==> config.mk <==
export PLATFORM = asap7
export DESIGN_NAME = bitty_control_unit_flat
export DESIGN_NICKNAME = d
export VERILOG_FILES = /design/src/rtl/bitty_control_unit_pkg.sv /design/src/rtl/bitty_control_unit_if.sv /design/src/rtl/bitty_control_unit_decoder.sv /design/src/rtl/bitty_control_unit.sv /design/src/flat_wrapper.sv
export SDC_FILE = /design/constraint.sdc
export NUM_CORES = 1
export LEC_CHECK = 0
export ABC_AREA = 1
export ABC_CLOCK_PERIOD_IN_PS = 504
export BUFFER_PORTS_ARGS = -buffer_cell BUFx2_ASAP7_75t_R
export CORE_MARGIN = 1
export CORE_UTILIZATION = 58
export CORNER = BC
export DETAILED_ROUTE_END_ITERATION = 12
export PLACE_DENSITY = 0.86
export SETUP_SLACK_MARGIN = 10.0
export SYNTH_ARGS = -nofsm -noshare
export SYNTH_HDL_FRONTEND = slang
export SYNTH_SLANG_ARGS = --single-unit
export TNS_END_PERCENT = 10
==> constraint.sdc <==
# times in ps, capacitances in fF
create_clock -name clk -period 504 [get_ports clk]
set_clock_uncertainty 20 [all_clocks]
set_input_delay 100.8 -clock clk [delete_from_list [all_inputs] [get_ports clk]]
set_output_delay 100.8 -clock clk [all_outputs]
set_load 1 [all_outputs]
==> src/rtl/bitty_control_unit_pkg.sv <==
// Shared types and constants for the BittyPro control unit.
// Holds the datapath widths, the instruction field positions, the format codes,
// the FSM state encodings and the decoded-field struct.
package bitty_control_unit_pkg;

  localparam int unsigned DATA_W    = 16;
  localparam int unsigned NUM_REGS  = 8;
  localparam int unsigned SEL_W     = 3;
  localparam int unsigned ALU_W     = 3;
  localparam int unsigned IMM_W     = 8;
  localparam int unsigned CNT_W_DEF = 16;

  // Instruction field positions
  localparam int unsigned RX_MSB  = 15;
  localparam int unsigned RX_LSB  = 13;
  localparam int unsigned RY_MSB  = 12;
  localparam int unsigned RY_LSB  = 10;
  localparam int unsigned IMM_MSB = 12;
  localparam int unsigned IMM_LSB = 5;
  localparam int unsigned ALU_MSB = 4;
  localparam int unsigned ALU_LSB = 2;
  localparam int unsigned FMT_MSB = 1;
  localparam int unsigned FMT_LSB = 0;

  localparam logic [1:0] FMT_RR  = 2'b00;
  localparam logic [1:0] FMT_IMM = 2'b01;

  // FSM state encodings
  localparam logic [2:0] ST_IDLE   = 3'd0;
  localparam logic [2:0] ST_S_LOAD = 3'd1;
  localparam logic [2:0] ST_EXEC   = 3'd2;
  localparam logic [2:0] ST_WB     = 3'd3;
  localparam logic [2:0] ST_ERR    = 3'd4;

  typedef struct packed {
    logic [SEL_W-1:0] rx;
    logic [SEL_W-1:0] ry;
    logic [IMM_W-1:0] imm8;
    logic [ALU_W-1:0] alu;
    logic [1:0]       fmt;
    logic             is_illegal;
  } fields_t;

endpackage

==> src/rtl/bitty_control_unit_if.sv <==
// Instruction handshake plus datapath control bundle.
// master: the control unit (takes instr/instr_valid/halt, drives ready and controls).
// slave : fetch + datapath side.
interface bitty_control_unit_if;
  import bitty_control_unit_pkg::*;

  logic [DATA_W-1:0]   instr;
  logic                instr_valid;
  logic                instr_ready;
  logic                halt;
  logic [SEL_W-1:0]    mux_sel;
  logic                en_s;
  logic                en_c;
  logic                sel_imm;
  logic [DATA_W-1:0]   imm;
  logic [ALU_W-1:0]    alu_sel;
  logic [NUM_REGS-1:0] en_i;
  logic                done;
  logic                illegal;

  modport master (
    input  instr, instr_valid, halt,
    output instr_ready, mux_sel, en_s, en_c, sel_imm, imm, alu_sel, en_i, done, illegal
  );

  modport slave (
    output instr, instr_valid, halt,
    input  instr_ready, mux_sel, en_s, en_c, sel_imm, imm, alu_sel, en_i, done, illegal
  );
endinterface

==> src/rtl/bitty_control_unit_decoder.sv <==
// Combinational field split of an instruction word.
// Ports: i_ir (instruction word) -> o_fields_c (rx, ry, imm8, alu, fmt, is_illegal).
module bitty_control_unit_decoder
  import bitty_control_unit_pkg::*;
(
  input  logic [DATA_W-1:0] i_ir,
  output fields_t           o_fields_c
);

  always_comb begin
    o_fields_c            = '0;
    o_fields_c.rx         = i_ir[RX_MSB:RX_LSB];
    o_fields_c.ry         = i_ir[RY_MSB:RY_LSB];
    o_fields_c.imm8       = i_ir[IMM_MSB:IMM_LSB];
    o_fields_c.alu        = i_ir[ALU_MSB:ALU_LSB];
    o_fields_c.fmt        = i_ir[FMT_MSB:FMT_LSB];
    o_fields_c.is_illegal = (o_fields_c.fmt != FMT_RR) && (o_fields_c.fmt != FMT_IMM);
  end

endmodule

==> src/rtl/bitty_control_unit.sv <==
// BittyPro sequencer: accepts one instruction per handshake and steps the register-read
// mux, S/C load enables and one-hot register-file write enable through
// S_LOAD -> EXEC -> WB (or ERR for an unsupported format).
// Ports: clk, reset_n (async active-low), bus (bitty_control_unit_if.master),
//        instr_count (retired-instruction counter, wraps).
module bitty_control_unit
  import bitty_control_unit_pkg::*;
#(
  parameter int unsigned CNT_W = CNT_W_DEF
) (
  input  logic                 clk,
  input  logic                 reset_n,
  bitty_control_unit_if.master bus,
  output logic [CNT_W-1:0]     instr_count
);

  logic [2:0]          r_state, w_state_nxt;
  logic [DATA_W-1:0]   r_ir, w_ir_nxt;
  logic [CNT_W-1:0]    r_count, w_count_nxt;
  fields_t             w_f;
  logic                w_accept;

  logic [SEL_W-1:0]    r_mux_sel, w_mux_sel_nxt;
  logic                r_en_s, w_en_s_nxt;
  logic                r_en_c, w_en_c_nxt;
  logic                r_sel_imm, w_sel_imm_nxt;
  logic [NUM_REGS-1:0] r_en_i, w_en_i_nxt;
  logic                r_done, w_done_nxt;
  logic                r_illegal, w_illegal_nxt;
  logic [DATA_W-1:0]   r_imm;
  logic [ALU_W-1:0]    r_alu;

  // Ready is gated by reset_n so nothing looks acceptable while reset is held
  assign bus.instr_ready = reset_n && (r_state == ST_IDLE) && !bus.halt;
  assign w_accept        = bus.instr_ready && bus.instr_valid;
  assign w_ir_nxt        = w_accept ? bus.instr : r_ir;

  // Decode the next IR so registered outputs line up with the state they belong to
  bitty_control_unit_decoder u_dec (
    .i_ir       (w_ir_nxt),
    .o_fields_c (w_f)
  );

  // Next state and next (registered) Moore outputs
  always_comb begin
    w_state_nxt   = r_state;
    w_count_nxt   = r_count;
    w_mux_sel_nxt = '0;
    w_en_s_nxt    = 1'b0;
    w_en_c_nxt    = 1'b0;
    w_sel_imm_nxt = 1'b0;
    w_en_i_nxt    = '0;
    w_done_nxt    = 1'b0;
    w_illegal_nxt = 1'b0;

    case (r_state)
      ST_IDLE:   if (w_accept) w_state_nxt = w_f.is_illegal ? ST_ERR : ST_S_LOAD;
      ST_S_LOAD: w_state_nxt = ST_EXEC;
      ST_EXEC:   w_state_nxt = ST_WB;
      ST_WB: begin
        w_state_nxt = ST_IDLE;
        w_count_nxt = r_count + CNT_W'(1);
      end
      ST_ERR:    w_state_nxt = ST_IDLE;
      default:   w_state_nxt = ST_IDLE;
    endcase

    case (w_state_nxt)
      ST_S_LOAD: begin
        w_mux_sel_nxt = w_f.rx;
        w_en_s_nxt    = 1'b1;
      end
      ST_EXEC: begin
        w_mux_sel_nxt = (w_f.fmt == FMT_RR) ? w_f.ry : '0;
        w_sel_imm_nxt = (w_f.fmt == FMT_IMM);
        w_en_c_nxt    = 1'b1;
      end
      ST_WB: begin
        w_en_i_nxt = NUM_REGS'(1) << w_f.rx;
        w_done_nxt = 1'b1;
      end
      ST_ERR:  w_illegal_nxt = 1'b1;
      default: ;
    endcase
  end

  // State, IR, counter and output registers
  always_ff @(posedge clk or negedge reset_n) begin
    if (!reset_n) begin
      r_state   <= ST_IDLE;
      r_ir      <= '0;
      r_count   <= '0;
      r_mux_sel <= '0;
      r_en_s    <= 1'b0;
      r_en_c    <= 1'b0;
      r_sel_imm <= 1'b0;
      r_en_i    <= '0;
      r_done    <= 1'b0;
      r_illegal <= 1'b0;
      r_imm     <= '0;
      r_alu     <= '0;
    end else begin
      r_state   <= w_state_nxt;
      r_ir      <= w_ir_nxt;
      r_count   <= w_count_nxt;
      r_mux_sel <= w_mux_sel_nxt;
      r_en_s    <= w_en_s_nxt;
      r_en_c    <= w_en_c_nxt;
      r_sel_imm <= w_sel_imm_nxt;
      r_en_i    <= w_en_i_nxt;
      r_done    <= w_done_nxt;
      r_illegal <= w_illegal_nxt;
      r_imm     <= {{(DATA_W-IMM_W){1'b0}}, w_f.imm8};
      r_alu     <= w_f.alu;
    end
  end

  assign bus.mux_sel  = r_mux_sel;
  assign bus.en_s     = r_en_s;
  assign bus.en_c     = r_en_c;
  assign bus.sel_imm  = r_sel_imm;
  assign bus.en_i     = r_en_i;
  assign bus.done     = r_done;
  assign bus.illegal  = r_illegal;
  assign bus.imm      = r_imm;
  assign bus.alu_sel  = r_alu;
  assign instr_count  = r_count;

endmodule

==> src/flat_wrapper.sv <==
// flat-port wrapper written by rule: the top's interface ports become plain ports
module bitty_control_unit_flat import bitty_control_unit_pkg::*;
#(
  parameter int unsigned CNT_W = CNT_W_DEF
)
  (clk, reset_n, instr_count, bus_instr, bus_instr_valid, bus_halt, bus_instr_ready, bus_mux_sel, bus_en_s, bus_en_c, bus_sel_imm, bus_imm, bus_alu_sel, bus_en_i, bus_done, bus_illegal);
  bitty_control_unit_if bus_i ();
  input  logic clk;
  input  logic reset_n;
  output logic [CNT_W-1:0] instr_count;
  input wire logic [$bits(bus_i.instr)-1:0] bus_instr;
  input wire logic [$bits(bus_i.instr_valid)-1:0] bus_instr_valid;
  input wire logic [$bits(bus_i.halt)-1:0] bus_halt;
  output wire logic [$bits(bus_i.instr_ready)-1:0] bus_instr_ready;
  output wire logic [$bits(bus_i.mux_sel)-1:0] bus_mux_sel;
  output wire logic [$bits(bus_i.en_s)-1:0] bus_en_s;
  output wire logic [$bits(bus_i.en_c)-1:0] bus_en_c;
  output wire logic [$bits(bus_i.sel_imm)-1:0] bus_sel_imm;
  output wire logic [$bits(bus_i.imm)-1:0] bus_imm;
  output wire logic [$bits(bus_i.alu_sel)-1:0] bus_alu_sel;
  output wire logic [$bits(bus_i.en_i)-1:0] bus_en_i;
  output wire logic [$bits(bus_i.done)-1:0] bus_done;
  output wire logic [$bits(bus_i.illegal)-1:0] bus_illegal;
  assign bus_i.instr = bus_instr;
  assign bus_i.instr_valid = bus_instr_valid;
  assign bus_i.halt = bus_halt;
  assign bus_instr_ready = bus_i.instr_ready;
  assign bus_mux_sel = bus_i.mux_sel;
  assign bus_en_s = bus_i.en_s;
  assign bus_en_c = bus_i.en_c;
  assign bus_sel_imm = bus_i.sel_imm;
  assign bus_imm = bus_i.imm;
  assign bus_alu_sel = bus_i.alu_sel;
  assign bus_en_i = bus_i.en_i;
  assign bus_done = bus_i.done;
  assign bus_illegal = bus_i.illegal;
  bitty_control_unit #(.CNT_W(CNT_W)) u_core (.clk(clk), .reset_n(reset_n), .bus(bus_i), .instr_count(instr_count));
endmodule
# --- Word level (Yosys, flattened, before mapping) ---
# Cells that the tools add are included.
op_classes:
  n_addsub: 1
  n_eq_ne: 9
  shifts: 1
  muxes: 12
  reduce_logical: 8
op_table:
  columns: ["cell", "n"]
  rows:
  - ["16-bit by 1-bit adder with 16-bit output (second input constant)", 1]
  - ["16-bit 2-to-1 mux", 1]
  - ["3-bit by 2-bit == test with 1-bit output (second input constant)", 4]
  - ["3-bit 2-to-1 mux", 3]
  - ["3-bit one-hot mux with 3 select lines", 1]
  - ["8-bit 2-to-1 mux", 1]
  - ["1-bit by 3-bit left shift with 8-bit output (first input constant)", 1]
  - ["3-bit by 1-bit == test with 1-bit output (second input constant)", 2]
  - ["3-bit one-hot mux with 2 select lines", 1]
  - ["1-bit 2-to-1 mux", 5]
  - ["1-bit logical AND", 4]
  - ["3-bit == test (second input constant)", 1]
  - ["3-bit logical NOT", 1]
  - ["2-bit by 1-bit == test with 1-bit output (second input constant)", 1]
  - ["2-bit logical NOT", 1]
  - ["2-bit by 1-bit != test with 1-bit output (second input constant)", 1]
  - ["2-bit nonzero test", 1]
  - ["1-bit logical NOT", 1]
word_totals:
  register_bits: 62
  inputBits: 20
  out_inout_bits: 52
  wordCells: 43

# --- Longest topological paths before layout ---
# Gate-level depths: netlist (run 1).
logic_depth:
  word_depth: 12
  depth_mapped: 9
  ltp_nobuf: 9

# --- Hierarchy ---
# A second synthesis (run 1) with hierarchy kept.
hier_totals:
  cells_unflattened: 273
  hier_area_um2: 40.970
by_module_without_submodules:
  columns: ["module", "instances", "cells_per_inst", "area_each_um2", "seq_area_each_um2"]
  rows:
  - ["bitty_control_unit", 1, 253, 39.512, 23.124]
  - ["bitty_control_unit_decoder", 1, 20, 1.458, 0.000]

# --- Least setup slack after synthesis (run 1) ---
# Ideal clock, no wire load.
synth_timing:
  kind: "input port to output port"
  startpoint: "in reset_n"
  endpoint: "out bus_instr_ready"
  arrival_time_ps: 132.2
  required_time_ps: 383.2
  slack_ps: 251.0
  cell_stages: 2
  path_buffers: 0
  cell_sequence: "NAND2x1 NOR3x2"
synth_via:
  elab_chain_cells: 2
synth_lines:
  columns: ["element", "line_no", "rtl"]
  rows:
  - ["start: declaration", "flat_wrapper.sv:9", "input logic reset_n;"]
  - ["1-bit logical AND (2 in series)", "bitty_control_unit.sv:34", "assign bus.instr_ready = reset_n && (r_state == ST_IDLE) && !bus.halt;"]
  - ["end: declaration", "flat_wrapper.sv:14", "output wire logic [$bits(bus_i.instr_ready)-1:0] bus_instr_ready;"]
# No other way between the ends.

# --- Final worst setup path (run 1) ---
# Ends and elaborated chain as after synthesis.

==> flow_summary.toml, run 1 <==
[sta]
worst_slew_pin_slew_ps = 104
drv_slew = 0
tns_ps = 0
period_share = 0.674
period_needed_ps = 340
hold_viol = 0
fmax_ghz = 2.94
timing.hold.ws_ps = 20.2
setup_viol = 0
rsz0062_at_grt = "false"
relSlewSlack = 0.676

[finish]
antenna_cells = 0
stdcell_area_um2 = 45.4
drive_gt1_frac = 0.302
final_core_util = 0.726
fin_cells = 426
final_nets = 387
filler_cell_count = 344
area_growth_pct = 20.7

[synthesis]
yosys-top-cells-area = "DFFASRHQNx1 (50%), NOR2x1 (8.1%), INVx1 (6.4%)"
syn_area_um2 = 37.6
synthCells = 262
synth_xor_area_frac = 0.0341
yosys.area_share.adder = 0
yosysUniqueCellTypes = 26
synth_comb_area_leader = "simple AND/OR/NAND/NOR gates"
synth-compound-area-share = 0.0833
synth_top_cell_by_area = "DFFASRHQNx1"
yosysWarnings = 1
yosysSeqAreaShare = 0.504
ys_ff_latch = 50
syn_area_per_cell_um2 = 0.144
yosysTopAreaCellShare = 0.504
synth-simple-area-share = 0.264

[power]
p_per_area_nw_per_um2 = 10800
vdd_drop_max_mv = 3.32
p_int_uw = 295
p_seq_frac = 0.425
pwr-share-comb = 0.441
clockPowerShare = 0.134
leakagePower_uw = 0.0201
p_sw_frac = 0.402
p_sw_uw = 198

[grt]
use_m2 = 0.153
m3_usage = 0.163
grt_start_max_net_pins = 28
overflow = 0
grtUsageTotal = 0.0774
use_m4 = 0.0318
grt_pass1_vias = 2313
grt_pass1_wl_um = 1000
grt_busiest_layer = "M3"

[detailed_routing]
drtAntennaViolNets = 0
viasPerCell = 5.43
first_iter_violations = 74
dr.pass1.iters = 3
drc = 0
detail_route.wl_per_cell_um = 1.42
wirelength_um = 603
num_vias = 2314

[place]
port_buffers = 63
dpl_cell_area_um2 = 44.8
post-dp-hpwl_um = 493
placed_cells = 418
finalWeightedCongestion = 0.524

[clock_tree]
numClockSinks = 50
root_buffer = "BUFx2"
clk_latency_ps = 41
cts_hold_buffers = 0
postCtsResizedCells = 0
clk_pin_slew_ps = 32
cts_setup_buffers = 0
htree_levels = 2
clockBufferDepth = 2
cts_tree = "built"
cts-buffers-inserted = 5

[floorplanning]
rows = 29
io-pin-count = 72
die_w_um = 10.1
dieArea_um2 = 101
start_util = 0.601
core-area_um2 = 62.6
fp.dieH_um = 10.1

[critical_path]
slowest_delay_ps = 33
cp_max_fo = 27
path_cells = "BUFx2 -> NAND2x1 -> NOR3x2 -> BUFx2"
cp_common_cell = "BUFx2"
cp_data_arrival_time_ps = 219
startpoint = "reset_n"
r2r-start = "u_core.bus.illegal"
path_delay_family = "simple AND/OR/NAND/NOR gates"
crit_required_ps = 383
end_kind = "output port"
worstSetupPathType = "primary input to output port"
critPathSlowestCell = "NAND2x1"
worst_setup_path_start_kind = "primary input"
r2r_slack_ps = 251
cp.buffers_inverters = 2

[status]
status = "complete, no violations"

[hold_path]
hp-class = "flop to flop"
worstHoldStart = "u_core.instr_count[6]"

[run]
cap_violations = 0
## Yosys cell counts, drive strengths merged
library cell	count
TIEHI	1
AND2	4
BUF	22
NAND3	5
XOR2	8
OAI21	10
OA21	3
AO21	15
AND3	6
TIELO	1
NOR3	3
DFFASRHQN	50
INV	58
NAND2	32
AOI21	3
OR2	1
NOR2	40
## logic make-up after synthesis
kind of cell | after synthesis
and+or+nand+nor | 91
buffers and inverters | 80
DFF | 50
AOI/OAI and AO/OA | 31
xor gates and xnor gates | 8
other | 2
## layer usage
layer | up-vias | part of all wire | wire (um)
M1 | 898 | - | -
M5 | 0 | 0.060 | 36
M4 | 46 | 0.10 | 63
M7 | - | 0 | 0
M2 | 1231 | 0.32 | 192
M6 | 0 | 0 | 0
M3 | 139 | 0.51 | 310
## per-stage QoR
step	power (uW)	setup WS, ps
6_report	492	164
3_3_place_gp	428	167
3_5_place_dp	432	164
5_1_grt	510	158
2_1_floorplan	393	251
4_1_cts	496	164
## layout make-up
class / instances / area, um2 / share of cell area
clock buffers: 6 / 0.437 / 0.00963
clock inverters: 2 / 0.160 / 0.00353
inverters: 58 / 2.62 / 0.0578
multi-input cells: 130 / 14.3 / 0.316
flip-flops and latches: 50 / 19.0 / 0.417
well taps: 58 / 1.69 / 0.0372
tie cells: 58 / 2.54 / 0.0559
repair buffers: 64 / 4.68 / 0.103
## path summary, 6_finish.rpt
kind	endpoint	cells past startpoint
min in group asynchronous	u_core.r_state[1]	1
max	bus_instr_ready	4
min reg2reg	u_core.instr_count[6]	1
min	u_core.instr_count[6]	1
max in group asynchronous	u_core.instr_count[1]	2
max reg2reg	u_core.bus.en_i[2]	9
## power groups by stage
stage	combinational [uW]	sequential, uW	clock [uW]
after detailed placement	218	213	0
after floorplan	182	210	0
final	217	209	66.2
after global routing	228	212	70.9
after global placement	216	213	0
after CTS	219	209	67.3
## flip-flops by register name, indices dropped and copies added (netlist names)
signal,flops
u_core.bus.sel_imm,1
u_core.bus.en_s,1
u_core.r_state,2
u_core.instr_count,16
u_core.r_ir,16
u_core.bus.en_c,1
u_core.bus.illegal,1
u_core.bus.mux_sel,3
u_core.bus.done,1
u_core.bus.en_i,8
## cells in the final DEF, fill, tap and decap left out
master / n
NOR3x1: 2
TIEHIx1: 50
DFFASRHQNx1: 50
NAND3x2: 1
AND3x1: 6
AND2x4: 1
NOR2x2: 5
AO21x1: 15
INVx1: 55
NAND2x1: 19
INVx4: 2
OA21x2: 3
BUFx2: 69
NOR2x1: 35
TIELOx1: 8
NOR3x2: 1
NAND2x2: 13
INVx3: 2
INVx2: 1
NAND3x1: 4
BUFx3: 1
XOR2x2: 8
AND2x2: 3
OR2x2: 1
AOI21x1: 3
OAI21x1: 10
## worst reg2reg max path: stages, from the launching register on
cell and delay, ps:
DFFASRHQNx1 66, NAND2x2 26, NOR2x2 13, NAND2x2 12
NOR2x2 39, NAND2x2 25, NAND2x2 14, INVx3 12
NAND2x2 9, NOR2x1 8
No activity file was read; power rests on OpenSTA's default activity.
==> run 2: changes to the inputs <==
Settings changed: ABC_AREA 1 to 0, ABC_CLOCK_PERIOD_IN_PS 504 to 280, CORE_UTILIZATION 58 to 48, PLACE_DENSITY 0.86 to 0.77.
Clock period 504 ps to 280 ps, I/O delays scaled along.
==> run 2 against run 1 <==
Effect of this change: first-iteration DRC count shrank 15%; via count fell by 2.3%; sequential power grew 78%; total power up 69%; synthesized cell count decreased by 11%; final area down 6.7%; die area increased by 8.2%; count of clock-buffer cells in the layout up 2; final cell count down 5.9%; routed wire length is 2.3% lower; register-to-register slack got worse by 200 ps; highest routed layer unchanged.
==> flow_summary.toml, run 2 <==
[status]
status = "complete, no violations"

[sta]
hold_viol = 0
setup_viol = 0
fmax_ghz = 3.99
drv_slew = 0
fin_ws_ps = 29.5
period_needed_ps = 251
worst_slew_pin_slew_ps = 70.8
tns_ps = 0
rsz0062_at_grt = "false"
period_share = 0.895
relSlewSlack = 0.779

[clock_tree]
clk_latency_ps = 42
clk_pin_slew_ps = 33
htree_levels = 2
clockBufferDepth = 2
cts_tree = "built"
root_buffer = "BUFx2"
cts_setup_buffers = 0
cts-buffers-inserted = 5
numClockSinks = 50

[power]
p_per_area_nw_per_um2 = 19700
vdd_drop_max_mv = 4.66
leakagePower_uw = 0.0188

[detailed_routing]
first_iter_violations = 63
wirelength_um = 589
drc = 0
viasPerCell = 5.64
detail_route.wl_per_cell_um = 1.47
drtAntennaViolNets = 0
num_vias = 2260
dr.pass1.iters = 2

[place]
port_buffers = 63
dp_slack_ps = 43.5
post-dp-hpwl_um = 476
finalWeightedCongestion = 0.583

[synthesis]
syn_area_per_cell_um2 = 0.147
synthTopCellsByCount = "INVx1 (52), DFFASRHQNx1 (50), BUFx2 (23)"
ys_ff_latch = 50
yosys.area_share.adder = 0
synth_xor_area_frac = 0.0586
yosysTopAreaCellShare = 0.552
async_flop_share = 1.00
yosysSeqAreaShare = 0.552
synth_comb_area_leader = "simple AND/OR/NAND/NOR gates"
synthCells = 234
yosysWarnings = 1
syn_area_um2 = 34.3
synth_top_cell_by_area = "DFFASRHQNx1"
synth-compound-area-share = 0.0675
yosys_most_used_dff = "DFFASRHQNx1"
yosysMostFrequentCell = "INVx1"
yosys-top-cells-area = "DFFASRHQNx1 (55%), INVx1 (6.6%), BUFx2 (4.9%)"
synth-simple-area-share = 0.194
yosysUniqueCellTypes = 30

[critical_path]
r2r_slack_ps = 53
cp_max_fo = 8
crit_required_ps = 204
cp_data_arrival_time_ps = 175
worstSetupPathType = "flop to output port"
end_kind = "output port"
worst_setup_path_start_kind = "flop"

[finish]
area_growth_pct = 23.4
final_nets = 358
drive_gt1_frac = 0.333
antenna_cells = 0
layout_common_cells = "BUFx2 (70), INVx1 (52), DFFASRHQNx1 (50), TIEHIx1 (50), AND3x1 (11)"
mostFrequentLayoutCell = "BUFx2"

[floorplanning]
io-pin-count = 72
fp.dieH_um = 10.5
rows = 31
die_w_um = 10.5
start_util = 0.487
dieArea_um2 = 109
core-area_um2 = 70.5

[grt]
grtUsageTotal = 0.0690
grt_start_max_net_pins = 22
overflow = 0
grt_pass1_vias = 2194
grt_pass1_wl_um = 978

[hold_path]
hp-class = "primary input to flop"

[run]
cap_violations = 0
## run 2: power breakdown
part	internal [uW]	switching, uW
Combinational	154	157
Sequential	322	50.7
Clock	69.2	80.2
## run 2: worst max-delay path, stage by stage (launching register included)
cell and delay (ps):
DFFASRHQNx1 67, NAND2x1 23, INVx1 13, AND4x1 16, BUFx2 14
## run 2: final timing paths
| check | startpoint | to | depth (start not counted) |
|---|---|---|---|
| worst max-delay path | u_core.r_state[0] | bus_instr_ready | 4 |
| worst min-delay path | bus_instr[13] | u_core.bus.mux_sel[0] | 2 |
| max in group asynchronous | reset_n | u_core.r_ir[9] | 3 |
| worst min register to register | u_core.r_ir[1] | u_core.r_ir[1] | 1 |
| min in group asynchronous | reset_n | u_core.r_ir[15] | 2 |
| worst max register to register | u_core.r_state[0] | u_core.bus.en_i[3] | 5 |
## run 2: timing repair
item / in CTS / in global routing
hold endpoints to repair: 11 / 0
resized for setup: 0 / 0
hold buffers: 1 / 0
## run 2: metal layers
layer  share of wire  vias up  GRT usage  wire length [um]
M1                 -      869          -                 -
M2              0.32     1192      0.136               190
M3              0.49      158      0.136               287
M4              0.13       41     0.0375                76
M5             0.058        0     0.0317                34
M6                 0        0          0                 0
M7                 0        -          0                 0
## run 2: stage by stage
stage	std cells	utilization	area (um2)	hold WS (ps)	total power, uW
after global routing	401	0.601	42.4	0.745	865
after detailed placement	392	0.588	41.4	23.0	693
final	401	0.601	42.4	3.33	833
after CTS	401	0.601	42.4	2.48	838
after floorplan	290	-	36.8	19.1	636
after global placement	392	0.588	41.4	21.7	688
## run 2: cell families (layout without fill, tap and decap cells)
group | count (synthesis) | count (layout)
buf+inv | 79 | 128
simple gates | 68 | 68
flops | 50 | 50
compound gates | 23 | 23
xor+xnor | 12 | 12
other cells | 2 | 58
## run 2: area by class of cell
class / count / area [um2]
clock buffers: 8 / 0.846
fillers: 388 / 28.2
inverters: 54 / 2.39
multi-input cells: 103 / 11.0
flip-flops and latches: 50 / 19.0
well taps: 62 / 1.81
tie cells: 58 / 2.54
repair buffers: 66 / 4.84
==> run 3: changes to the inputs <==
Settings changed: CORE_UTILIZATION 48 to 35, PLACE_DENSITY 0.77 to not set.
==> run 3 against run 2 <==
Effect of this change: count of clock-buffer cells in the layout is 2 lower; worst setup slack got worse by 1.8 ps; maximum frequency shrank 0.71%; critical path depth stayed put.
==> flow_summary.toml, run 3 (same netlist as run 2, synthesis figures left out) <==
[critical_path]
r2r_slack_ps = 52
endpoint = "bus_instr_ready"
path_cells = "NAND2x1 -> INVx1 -> AND4x1 -> BUFx2"
cp_data_arrival_time_ps = 176
cp_max_fo = 8
startpoint = "u_core.r_state[0]"
worstSetupPathType = "flop to output port"
end_kind = "output port"
worstReg2RegEnd = "u_core.bus.en_i[6]"
slowest_delay_ps = 67
worst_setup_path_start_kind = "flop"
r2r_cells = 5
r2r-start = "u_core.r_state[0]"
critPathSlowestCell = "DFFASRHQNx1"
crit_required_ps = 204

[grt]
grtUsageTotal = 0.0576
grt_pass1_vias = 2192
overflow = 0
grt_start_max_net_pins = 37
grt_pass1_wl_um = 1040

[finish]
area_growth_pct = 24.2
filler_cell_count = 543
antenna_cells = 0
final_nets = 360
layout_common_cells = "BUFx2 (71), INVx1 (52), DFFASRHQNx1 (50), TIEHIx1 (50), AND3x1 (11)"
fin_cells = 413
seqCellArea_um2 = 19.0
drive_gt1_frac = 0.337
multi_input_area_um2 = 11.0
mostFrequentLayoutCell = "BUFx2"

[detailed_routing]
drtAntennaViolNets = 0
dr.pass1.iters = 2
detail_route.wl_per_cell_um = 1.55
num_vias = 2273
first_iter_violations = 54
wirelength_um = 642
drc = 0
viasPerCell = 5.50

[sta]
hold_viol = 0
tns_ps = 0
fmax_ghz = 3.96
relSlewSlack = 0.743
fin_ws_ps = 27.7
setup_viol = 0
worst_slew_pin_slew_ps = 82.1
timing.hold.ws_ps = 4.03
period_share = 0.901
drv_slew = 0
period_needed_ps = 252
rsz0062_at_grt = "false"

[clock_tree]
clk_pin_slew_ps = 32
numClockSinks = 50
cts_tree = "built"
cts_setup_buffers = 0
clockBufferDepth = 2
clk_latency_ps = 42
root_buffer = "BUFx2"
cts-buffers-inserted = 5
htree_levels = 2

[floorplanning]
start_util = 0.359
io-pin-count = 72
core-area_um2 = 95.5
dieArea_um2 = 142
rows = 36
fp.dieH_um = 11.9
die_w_um = 11.9

[run]
cap_violations = 0

[place]
post-dp-hpwl_um = 515
port_buffers = 63
dp_slack_ps = 48.1
placed_cells = 402
finalWeightedCongestion = 0.527

[power]
p_per_area_nw_per_um2 = 19100
clockPowerShare = 0.160
p_sw_uw = 295
p_int_uw = 521
p_sw_frac = 0.362
p_seq_frac = 0.456
vdd_drop_max_mv = 3.97
leakagePower_uw = 0.0187
pwr-share-comb = 0.384

[status]
status = "complete, no violations"

[hold_path]
hp-class = "primary input to flop"
==> run 3: cell types whose count changed in the layout (fill, tap and decap cells not counted), sizes merged <==
cell,previous run,this run
INV,54,56
==> run 3: timing repair <==
| action | in CTS | in global routing |
|---|---|---|
| hold buffers | 2 | 1 |
| gates resized for setup | 0 | 0 |
| hold endpoints to repair | 1 | 1 |
| endpoints found under the setup margin | 0 | 0 |
==> run 3: final cells by class <==
class / instances / area share
tie cells: 58 / 0.0595
flip-flops and latches: 50 / 0.445
multi-input cells: 103 / 0.258
repair buffers: 68 / 0.117
inverters: 54 / 0.0561
well taps: 72 / 0.0492
clock inverters: 2 / 0.00342
clock buffers: 6 / 0.0127
==> run 3: worst min path at each step <==
| stage | startpoint | endpoint | slack, ps | cells past startpoint |
|---|---|---|---|---|
| 2_1_floorplan | reset_n | u_core.bus.done | 19 | 0 |
| 3_3_place_gp | u_core.instr_count[15] | u_core.instr_count[15] | 22 | 2 |
| 3_5_place_dp | u_core.instr_count[13] | u_core.instr_count[13] | 22 | 1 |
| 4_1_cts | bus_instr[13] | u_core.bus.mux_sel[0] | 2 | 2 |
| 5_1_grt | bus_instr[14] | u_core.bus.mux_sel[1] | 0.7 | 2 |
| 6_report | bus_instr[14] | u_core.bus.mux_sel[1] | 4 | 2 |
==> run 3: routing by layer <==
layer	global-route usage	part of all wire	wire length, um
M5	0.0150	0.039	25
M3	0.104	0.45	287
M7	0	0	0
M6	0	0	0
M2	0.127	0.38	241
M4	0.0393	0.14	88
==> run 3: critical path: cells and delay by family (launching register included) <==
kind                   cells  cell delay [ps]
flip-flops                 1               67
AND/OR/NAND/NOR            2               39
buffers and inverters      2               28
==> run 3: through the flow <==
step	utilization	instance area, um2	total power, uW
after floorplan	-	36.8	636
after global placement	0.437	41.7	692
after detailed placement	0.437	41.7	695
after CTS	0.446	42.6	824
after global routing	0.446	42.6	851
final	0.446	42.6	816
==> run 3: power groups by stage <==
stage	clock network [uW]	logic (uW)	registers, uW
detailed placement	0	314	380
global placement	0	312	380
global route	142	332	377
floorplan	0	276	360
finish	131	313	372
CTS	134	316	373
